[src/rtl/debouncer_pkg.sv]
// -----------------------------------------------------------------------------
// debouncer_pkg
//   Shared definitions for the push-button debouncer:
//     - db_state_e               : 2-bit FSM state encoding (all four codes used)
//     - DEBOUNCE_CYCLES_DEFAULT  : default stable-cycle count (1 ms at 50 MHz)
//     - db_is_check()            : true while a candidate level is being timed
// -----------------------------------------------------------------------------
package debouncer_pkg;

  localparam int DEBOUNCE_CYCLES_DEFAULT = 50000;

  typedef enum logic [1:0] {
    STABLE_LOW  = 2'b00,
    CHECK_HIGH  = 2'b01,
    STABLE_HIGH = 2'b10,
    CHECK_LOW   = 2'b11
  } db_state_e;

  function automatic logic db_is_check(input db_state_e st);
    return (st == CHECK_HIGH) || (st == CHECK_LOW);
  endfunction

endpackage

[src/rtl/button_debouncer_sync_2ff.sv]
// -----------------------------------------------------------------------------
// sync_2ff
//   Two-flop synchronizer for a single asynchronous bit.
//   Ports:
//     i_clk   : destination clock
//     i_rst_n : asynchronous active-low reset, clears both flops to 0
//     i_d     : asynchronous input bit
//     o_q     : synchronized output (two clk edges of latency)
// -----------------------------------------------------------------------------
module sync_2ff (
  input  logic i_clk,
  input  logic i_rst_n,
  input  logic i_d,
  output logic o_q
);

  logic r_meta;
  logic r_sync;

  always_ff @(posedge i_clk or negedge i_rst_n) begin
    if (!i_rst_n) begin
      r_meta <= 1'b0;
      r_sync <= 1'b0;
    end else begin
      r_meta <= i_d;
      r_sync <= r_meta;
    end
  end

  assign o_q = r_sync;

endmodule

[src/rtl/button_debouncer.sv]
// -----------------------------------------------------------------------------
// button_debouncer
//   Debounces a mechanical push-button. A level change is accepted only after
//   the sampled input has held the new level for DEBOUNCE_CYCLES consecutive
//   clock cycles past the edge that first saw it (DEBOUNCE_CYCLES+1 edges in
//   total, counting that first edge).
//
//   Build option:
//     DEBOUNCER_SYNC_EN : when defined, btn_raw passes through a two-flop
//                         synchronizer (sync_2ff) first, adding 2 cycles of
//                         latency. When undefined, btn_raw must already be
//                         synchronous to clk.
//
//   Parameters:
//     DEBOUNCE_CYCLES : stable cycles required, legal range 2 .. 2**24
//   Ports:
//     clk     : system clock, rising edge
//     rst     : asynchronous active-low reset
//     btn_raw : raw (bouncing) button level
//     btn     : debounced level, straight from a flop
//     busy    : high while a candidate level change is being timed
// -----------------------------------------------------------------------------
module button_debouncer
  import debouncer_pkg::*;
#(
  parameter int DEBOUNCE_CYCLES = DEBOUNCE_CYCLES_DEFAULT
) (
  input  logic clk,
  input  logic rst,
  input  logic btn_raw,
  output logic btn,
  output logic busy
);

  localparam int CNT_W = $clog2(DEBOUNCE_CYCLES);
  localparam logic [CNT_W-1:0] CNT_LAST = CNT_W'(DEBOUNCE_CYCLES - 1);

  db_state_e        r_state;
  logic [CNT_W-1:0] r_cnt;
  logic             r_btn;

  db_state_e        w_state_nxt;
  logic [CNT_W-1:0] w_cnt_nxt;
  logic             w_btn_nxt;
  logic             w_busy;
  logic             w_s;

  // Sampled input
`ifdef DEBOUNCER_SYNC_EN
  sync_2ff u_sync (
    .i_clk   (clk),
    .i_rst_n (rst),
    .i_d     (btn_raw),
    .o_q     (w_s)
  );
`else
  assign w_s = btn_raw;
`endif

  // State, counter and debounced-level registers
  always_ff @(posedge clk or negedge rst) begin
    if (!rst) begin
      r_state <= STABLE_LOW;
      r_cnt   <= '0;
      r_btn   <= 1'b0;
    end else begin
      r_state <= w_state_nxt;
      r_cnt   <= w_cnt_nxt;
      r_btn   <= w_btn_nxt;
    end
  end

  // Next-state logic. The counter only runs in the CHECK states; it tops out
  // at CNT_LAST, where the commit happens instead of an increment, so it never
  // wraps. btn changes on the very edge that commits the new level.
  always_comb begin
    w_state_nxt = r_state;
    w_cnt_nxt   = r_cnt;
    w_btn_nxt   = r_btn;
    case (r_state)
      STABLE_LOW: begin
        w_cnt_nxt = '0;
        if (w_s) begin
          w_state_nxt = CHECK_HIGH;
        end
      end
      CHECK_HIGH: begin
        if (!w_s) begin
          w_state_nxt = STABLE_LOW;
          w_cnt_nxt   = '0;
        end else if (r_cnt == CNT_LAST) begin
          w_state_nxt = STABLE_HIGH;
          w_cnt_nxt   = '0;
          w_btn_nxt   = 1'b1;
        end else begin
          w_cnt_nxt   = r_cnt + 1'b1;
        end
      end
      STABLE_HIGH: begin
        w_cnt_nxt = '0;
        if (!w_s) begin
          w_state_nxt = CHECK_LOW;
        end
      end
      CHECK_LOW: begin
        if (w_s) begin
          w_state_nxt = STABLE_HIGH;
          w_cnt_nxt   = '0;
        end else if (r_cnt == CNT_LAST) begin
          w_state_nxt = STABLE_LOW;
          w_cnt_nxt   = '0;
          w_btn_nxt   = 1'b0;
        end else begin
          w_cnt_nxt   = r_cnt + 1'b1;
        end
      end
      // Unreachable with a fully used 2-bit encoding; kept so any corrupted
      // state falls back to the reset condition.
      default: begin
        w_state_nxt = STABLE_LOW;
        w_cnt_nxt   = '0;
        w_btn_nxt   = 1'b0;
      end
    endcase
  end

  // Outputs
  always_comb begin
    w_busy = db_is_check(r_state);
  end

  assign busy = w_busy;
  assign btn  = r_btn;

endmodule

[config.mk]
export PLATFORM = asap7
export DESIGN_NAME = button_debouncer
export DESIGN_NICKNAME = d
export VERILOG_FILES = /design/src/rtl/debouncer_pkg.sv /design/src/rtl/button_debouncer_sync_2ff.sv /design/src/rtl/button_debouncer.sv
export SDC_FILE = /design/constraint.sdc
export NUM_CORES = 1
export LEC_CHECK = 0
export BUFFER_PORTS_ARGS = -buffer_cell BUFx2_ASAP7_75t_R
export CORE_MARGIN = 2
export CORE_UTILIZATION = 58
export CORNER = TC
export DETAILED_ROUTE_END_ITERATION = 7
export PLACE_DENSITY = 0.78
export SYNTH_ARGS = -nofsm -noshare
export SYNTH_HDL_FRONTEND = slang
export SYNTH_SLANG_ARGS = --single-unit
[constraint.sdc]
# times in ps, capacitances in fF
create_clock -name clk -period 480 [get_ports clk]
set_input_delay 96 -clock clk [delete_from_list [all_inputs] [get_ports clk]]
set_output_delay 96 -clock clk [all_outputs]
set_load 5 [all_outputs]
[asap7_excerpts/config.mk]
# Some lines of asap7/config.mk
# A value set with ?= is a default, which the design's own settings replace.
export DONT_USE_CELLS          = *x1p*_ASAP7* *xp*_ASAP7*
export DONT_USE_CELLS          += SDF* ICG*
export IO_PLACER_H             ?= M4
export IO_PLACER_V             ?= M5
export MIN_ROUTING_LAYER       ?= M2
export MIN_CLK_ROUTING_LAYER   ?= M4
export MAX_ROUTING_LAYER       ?= M7
[asap7_excerpts/tech.lef]
# Some lines of asap7/lef/asap7_tech_1x_201209.lef
LAYER M2
  TYPE ROUTING ;
  DIRECTION HORIZONTAL ;
  WIDTH 0.018 ;
  PITCH 0.045 0.036 ;
END M2
LAYER M3
  TYPE ROUTING ;
  DIRECTION VERTICAL ;
  PITCH 0.036 ;
  WIDTH 0.018 ;
END M3
LAYER M4
  TYPE ROUTING ;
  DIRECTION HORIZONTAL ;
  PITCH 0.048 ;
  WIDTH 0.024 ;
END M4
LAYER M5
  TYPE ROUTING ;
  DIRECTION VERTICAL ;
  PITCH 0.048 ;
  WIDTH 0.024 ;
END M5
LAYER M6
  TYPE ROUTING ;
  DIRECTION HORIZONTAL ;
  PITCH 0.064 ;
  WIDTH 0.032 ;
END M6
LAYER M7
  TYPE ROUTING ;
  DIRECTION VERTICAL ;
  PITCH 0.064 ;
  WIDTH 0.032 ;
  TYPE ROUTING ;
  DIRECTION VERTICAL ;
END M7
# Some lines of asap7/lef/asap7sc7p5t_28_R_1x_220121a.lef
SITE asap7sc7p5t
  CLASS CORE ;
  SIZE 0.054 BY 0.270 ;
END asap7sc7p5t
[asap7_excerpts/setRC.tcl]
# Some lines of asap7/setRC.tcl
# Resistance in kohm and capacitance in fF, per um of wire. Final timing uses extracted values instead.
set_layer_rc -layer M2 -resistance 4.62311E-02 -capacitance 1.84542E-01
set_layer_rc -layer M3 -resistance 3.63251E-02 -capacitance 1.53955E-01
set_layer_rc -layer M4 -resistance 2.03083E-02 -capacitance 1.89434E-01
set_layer_rc -layer M5 -resistance 1.93005E-02 -capacitance 1.71593E-01
set_layer_rc -layer M6 -resistance 1.18619E-02 -capacitance 1.76146E-01
set_layer_rc -layer M7 -resistance 1.25311E-02 -capacitance 1.47030E-01
set_wire_rc -signal -resistance 3.23151E-02 -capacitance 1.73323E-01
set_wire_rc -clock -resistance 5.13971E-02 -capacitance 1.44549E-01
[asap7_excerpts/cells.lib]
/* Excerpt of the cell library that the flow read, with its values unchanged. It holds, for a
   selection of cell families, the type with the most total area after synthesis. Some cells of the
   worst setup path after layout are included. Some of that path's arcs have their delay table, in
   full. Where several tables fit an arc's edges, the slowest sets its delay; tables that set no
   delay on this path are left out. Further tables are examples, with their first few index points
   only. Units and nominal conditions, the same in each file, are given once. Other cells,
   attributes and tables are omitted. */
/* asap7/lib/NLDM/asap7sc7p5t_OA_RVT_TT_nldm_211120.lib.gz */
library (asap7sc7p5t_OA_RVT_TT_nldm_211120) {
  delay_model : table_lookup;
  capacitive_load_unit (1,ff);
  leakage_power_unit : "1pW";
  time_unit : "1ps";
  voltage_unit : "1V";
  nom_temperature : 25;
  nom_voltage : 0.7;
  operating_conditions (PVT_0P7V_25C) {
    process : 1;
    temperature : 25;
    voltage : 0.7;
  }
  lu_table_template (delay_template_7x7_x1) {
    variable_1 : input_net_transition;
    variable_2 : total_output_net_capacitance;
  }
  cell (OA211x2_ASAP7_75t_R) {
    area : 0.11664;
    pin (Y) {
      direction : output;
      function : "(A1 * B * C) + (A2 * B * C)";
      timing () {
        related_pin : "C";
        timing_sense : positive_unate;
        timing_type : combinational;
        when : "(A1 * A2 * B)";
        cell_fall (delay_template_7x7_x1) {
          index_1 ("5, 10, 20, 40, 80, 160, 320");
          index_2 ("1.44, 2.88, 5.76, 11.52, 23.04, 46.08, 92.16");
          values ( \
            "37.0058, 41.0607, 47.5157, 58.1901, 77.7215, 115.512, 190.652", \
            "38.6479, 42.7264, 49.1665, 59.8445, 79.4002, 117.215, 192.336", \
            "42.104, 46.1781, 52.5883, 63.3702, 82.926, 120.724, 195.861", \
            "49.774, 53.8421, 60.2916, 71.0875, 90.6308, 128.458, 203.58", \
            "64.0913, 68.2256, 74.6866, 85.4773, 104.973, 142.811, 217.838", \
            "86.499, 91.0953, 98.195, 109.334, 129.061, 166.855, 241.953", \
            "118.42, 123.889, 131.769, 143.737, 163.894, 201.632, 276.585" \
          );
        }
      }
    }
    pin (A1) {
      direction : input;
      capacitance : 0.488092;
    }
    pin (A2) {
      direction : input;
      capacitance : 0.516908;
    }
    pin (B) {
      direction : input;
      capacitance : 0.393812;
    }
    pin (C) {
      direction : input;
      capacitance : 0.404454;
    }
  }
  cell (OAI21x1_ASAP7_75t_R) {
    area : 0.11664;
    leakage_power () {
      value : 140.085;
    }
    pin (Y) {
      direction : output;
      function : "(!A1 * !A2) + (!B)";
    }
    pin (A1) {
      direction : input;
      capacitance : 1.1124;
    }
    pin (A2) {
      direction : input;
      capacitance : 0.952497;
    }
    pin (B) {
      direction : input;
      capacitance : 1.25069;
    }
  }
}
/* asap7/lib/NLDM/asap7sc7p5t_SEQ_RVT_TT_nldm_220123.lib */
library (asap7sc7p5t_SEQ_RVT_TT_nldm_220123) {
  power_lut_template (passive_power_template_7x1) {
    variable_1 : input_transition_time;
  }
  cell (DFFASRHQNx1_ASAP7_75t_R) {
    area : 0.37908;
    leakage_power () {
      value : 288.555;
    }
    pin (QN) {
      direction : output;
      function : "IQN";
    }
    pin (CLK) {
      direction : input;
      capacitance : 0.462899;
      internal_power () {
        when : "(!D * !RESETN * !SETN * !QN)";
        rise_power (passive_power_template_7x1) {
          index_1 ("5, 10");
          values ( \
            "0.267014, 0.264108" \
          );
        }
      }
    }
    pin (D) {
      direction : input;
      capacitance : 0.561679;
    }
    pin (RESETN) {
      direction : input;
      capacitance : 0.73979;
    }
    pin (SETN) {
      direction : input;
      capacitance : 1.07945;
    }
    ff (IQN,IQNN) {
      clear : "!SETN";
      clocked_on : "CLK";
      next_state : "!D";
      preset : "!RESETN";
    }
  }
}
/* asap7/lib/NLDM/asap7sc7p5t_SIMPLE_RVT_TT_nldm_211120.lib.gz */
library (asap7sc7p5t_SIMPLE_RVT_TT_nldm_211120) {
  lu_table_template (delay_template_7x7_x1) {
    variable_1 : input_net_transition;
    variable_2 : total_output_net_capacitance;
  }
  cell (AND2x4_ASAP7_75t_R) {
    area : 0.1458;
    leakage_power () {
      value : 299.573;
    }
    pin (Y) {
      direction : output;
      function : "(A * B)";
    }
    pin (A) {
      direction : input;
      capacitance : 1.02282;
    }
    pin (B) {
      direction : input;
      capacitance : 0.986417;
    }
  }
  cell (OR4x1_ASAP7_75t_R) {
    area : 0.10206;
    pin (Y) {
      direction : output;
      function : "(A) + (B) + (C) + (D)";
      timing () {
        related_pin : "C";
        timing_sense : positive_unate;
        timing_type : combinational;
        cell_fall (delay_template_7x7_x1) {
          index_1 ("5, 10, 20, 40, 80, 160, 320");
          index_2 ("0.72, 1.44, 2.88, 5.76, 11.52, 23.04, 46.08");
          values ( \
            "35.9731, 40.037, 46.6531, 57.6871, 77.3839, 115.103, 189.812", \
            "37.0221, 41.0928, 47.6996, 58.7343, 78.4318, 116.153, 190.878", \
            "39.0437, 43.1296, 49.7185, 60.7637, 80.4681, 118.192, 192.902", \
            "42.902, 46.9748, 53.553, 64.5761, 84.3151, 121.999, 196.723", \
            "48.9047, 53.1594, 59.9944, 71.2785, 91.1183, 128.847, 203.599", \
            "57.799, 62.252, 69.3914, 80.9664, 101.113, 139.253, 214.079", \
            "72.4638, 77.395, 85.0351, 97.0847, 117.632, 155.857, 231.049" \
          );
        }
      }
    }
    pin (A) {
      direction : input;
      capacitance : 0.596175;
    }
    pin (B) {
      direction : input;
      capacitance : 0.551855;
    }
    pin (C) {
      direction : input;
      capacitance : 0.547777;
    }
    pin (D) {
      direction : input;
      capacitance : 0.567232;
    }
  }
}
Cells and area after synthesis, for the excerpt's cell types
{"cell_type": "DFFASRHQNx1", "n": 19, "total_area_um2": 7.203}
{"cell_type": "OAI21x1", "n": 8, "total_area_um2": 0.933}
{"cell_type": "AND2x4", "n": 5, "total_area_um2": 0.729}
{"cell_type": "OR4x1", "n": 7, "total_area_um2": 0.714}
{"cell_type": "OA211x2", "n": 5, "total_area_um2": 0.583}
{"cell_type": "other types (17)", "n": 45, "total_area_um2": 4.403}
{"cell_type": "total", "n": 89, "total_area_um2": 14.565}

Slew, load and delay along the final worst setup path
With extracted wires. A load is pins plus wire; the timer also models wire resistance, so a delay can differ from the table's value at that load.
{"block": "layout_path_start", "path_kind": "register -> register", "launch_clk_at_ps": 44.1}
{"cell_type": "DFFASRHQNx1", "pins": "CLK->QN", "edge_in_out": "rise->fall", "input_wire_delay_ps": 0.0, "input_transition_ps": 29.9, "load_cap_fF": 4.55, "cell_delay_ps": 82.7}
{"cell_type": "OR4x1", "pins": "A->Y", "edge_in_out": "fall->fall", "input_wire_delay_ps": 0.3, "input_transition_ps": 51.3, "load_cap_fF": 7.53, "cell_delay_ps": 70.6}
{"cell_type": "OR4x1", "pins": "C->Y", "edge_in_out": "fall->fall", "input_wire_delay_ps": 0.6, "input_transition_ps": 62.3, "load_cap_fF": 3.30, "cell_delay_ps": 58.6}
{"cell_type": "OA211x2", "pins": "A2->Y", "edge_in_out": "fall->fall", "input_wire_delay_ps": 0.3, "input_transition_ps": 33.3, "load_cap_fF": 12.53, "cell_delay_ps": 62.1}
{"cell_type": "OA211x2", "pins": "C->Y", "edge_in_out": "fall->fall", "input_wire_delay_ps": 1.4, "input_transition_ps": 54.4, "load_cap_fF": 0.72, "cell_delay_ps": 52.9}
{"block": "layout_capture", "arrival_time_ps": 373.7, "t_required_ps": 521.7, "slack_ps": 148.1}

==> impl_metrics.py <==
metrics = {
    "clock_network": {
        "clock-sinks": 19,
        "clk_path_buf_depth": 2,
        "cts_setup_buffers": 0,
        "tritoncts": "built",
        "cts_resized": 0,
        "ctsHoldBuffers": 0,
        "clock-root-buffer": "BUFx2",
        "h-tree-depth": 1,
        "numCtsBuffers": 3,
        "clk_pin_slew_ps": 32,
        "clock_latency_ps": 45,
    },
    "worst_setup_path": {
        "start_kind": "flip-flop",
        "crit_arrival_ps": 374,
        "reg2reg_slack_ps": 148,
        "cp.required_ps": 522,
        "reg2regPathDepth": 4,
        "path_class": "flip-flop to flip-flop",
        "crit_fanout": 16,
        "cp-end-kind": "flip-flop",
        "rr_startpoint": "r_cnt[0]",
        "rr_endpoint": "r_cnt[13]",
    },
    "sta": {
        "rsz0062_at_grt": "false",
        "maxSlewViolCount": 0,
        "finalHoldViolCount": 0,
        "worst_clock_skew_ps": 4.47,
        "setup_tns_ps": 0,
        "setup_violations": 0,
        "slew_headroom_pct": 74.8,
        "tightest_slew_ps": 80.7,
        "fmax_mhz": 3010,
        "finalCritPeriodShare_pct": 69.2,
        "min_period_ps": 332,
    },
    "cells_and_area": {
        "diodes": 0,
        "fill_cells": 106,
        "fin_nets": 116,
        "drive_above_1_share_pct": 28.6,
        "stdcell_area_um2": 16.6,
        "area_delta_synth_final_pct": 14.1,
        "mostFrequentLayoutCells": "19 x DFFASRHQNx1, 19 x TIEHIx1, 8 x OAI21x1, 8 x BUFx2, 7 x OR4x1",
    },
    "power_and_ir_drop": {
        "p_leak_nw": 10.8,
        "irDropWorstVdd_mv": 1.79,
        "power_density_nw_per_um2": 3240,
    },
    "synth": {
        "synthTopCellsByArea": "DFFASRHQNx1 49%, OAI21x1 6.4%, AND2x4 5.0%",
        "synth_area_per_cell_um2": 0.164,
        "synth_top_area_cell": "DFFASRHQNx1",
        "synth_cell_type_count": 22,
        "yosys.area.top_type_share_pct": 49.4,
        "synth_seq_area_share_pct": 49.4,
        "synth-seq-cells": 19,
        "synthCells": 89,
        "yosysWarnings": 1,
        "synth_area_um2": 14.6,
    },
    "global_routing": {
        "grt_usage_pct": 3.33,
        "grt_overflow": 0,
        "grt_pass1_vias": 841,
        "grt_pass1_wl_um": 350,
        "grt_start_max_net_pins": 20,
    },
    "drt": {
        "dr_wl_m3_um": 113,
        "totalWireLength_um": 206,
        "routedWlPerCell_um": 1.41,
        "m4WireLength_um": 13,
        "dr.pass1.iters": 3,
        "dr.first_iter.drc_count": 52,
        "ant_nets": 0,
        "vias": 880,
        "vias_per_cell": 6.03,
        "drc_errors": 0,
        "wl_m2_um": 77,
    },
    "floorplanning": {
        "start_util_pct": 64.6,
        "ios": 5,
        "core_area_um2": 22.6,
        "die_x_um": 9.01,
        "die_y_um": 9.01,
        "rows": 17,
        "design.die.area_um2": 81.2,
    },
    "place": {
        "port_buffers": 4,
        "hpwlAfterDp_um": 156,
        "gp_congestion": 0.526,
        "place_area_um2": 16.3,
    },
    "hold_path": {
        "hp-class": "input pin to async pin",
    },
    "run_status": {
        "status": "finished clean",
    },
    "run": {
        "drv_cap": 0,
    },
}
==> worst max path at each step <==
| stage | startpoint | endpoint | slack, ps |
|---|---|---|---|
| after floorplan | r_cnt[0] | r_cnt[11] | 192 |
| after global placement | r_cnt[0] | r_cnt[9] | 158 |
| after detailed placement | r_cnt[0] | r_cnt[9] | 151 |
| after CTS | r_cnt[0] | r_cnt[13] | 148 |
| after global routing | r_cnt[0] | r_cnt[13] | 141 |
| final | r_cnt[0] | r_cnt[13] | 148 |
==> stage by stage <==
step	utilization [%]	worst slack (ps)	hold WS [ps]	instances	total power [mW]
after global routing	73.7	141	52.2	146	0.0560
after detailed placement	72.4	151	70.1	142	0.0327
after CTS	73.7	148	53.6	146	0.0543
after global placement	72.4	158	72.1	142	0.0326
final	73.7	148	54.2	146	0.0539
after floorplan	-	192	68.4	107	0.0314
==> synthesized netlist by cell type, drive strengths merged <==
library cell and n:
XOR2 3, OR3 6, TIEHI 1, AND3 8
OA211 5, DFFASRHQN 19, XNOR2 2, NOR2 1
OR4 7, OAI21 8, BUF 3, NOR3 2
AO21 1, OR5 3, AND2 5, NAND2 6
OA21 1, INV 5, OR2 3
==> per-layer routing <==
layer	share of wire, %	GRT usage [%]	vias up
M7	0	0	-
M6	0	0	0
M5	0.97	0.779	0
M4	6.3	1.13	9
M3	55	7.04	35
M2	37	7.14	493
M1	-	-	343
==> state kept, by name (all words and copies together) (netlist names) <==
signal / count
r_cnt: 16
btn: 1
r_state: 2
==> where the power goes <==
| group | internal [mW] | total [mW] | leakage [nW] | switching, mW |
|---|---|---|---|---|
| registers | 0.0263 | 0.0269 | 2.72 | 0.000550 |
| logic | 0.00141 | 0.00488 | 7.79 | 0.00346 |
| clock network | 0.00852 | 0.0221 | 0.273 | 0.0136 |
| total | 0.0363 | 0.0539 | 10.8 | 0.0176 |
==> cell type report <==
type / instances / area (um^2) / share of cell area (%)
Tie cell: 19 / 0.831 / 5.00
Tap cell: 34 / 0.991 / 5.96
Sequential cell: 19 / 7.20 / 43.3
Multi-Input combinational cell: 61 / 6.79 / 40.9
Timing Repair Buffer: 4 / 0.292 / 1.75
Inverter: 5 / 0.219 / 1.32
Clock buffer: 4 / 0.292 / 1.75
==> cell families after synthesis <==
logic type | Yosys count | synth area share (%)
AO/OA/AOI/OAI | 15 | 11.7
XOR/XNOR | 5 | 5.51
buffers and inverters | 8 | 3.60
flip-flops | 19 | 49.4
other | 1 | 0.300
AND/OR/NAND/NOR | 41 | 29.4
==> critical path, stage by stage, from the launching register on <==
cell and delay (ps):
DFFASRHQNx1 83, OR4x1 71, OR4x1 59, OA211x2 62, OA211x2 53
Note: power is estimated with default switching activity, not from simulation.
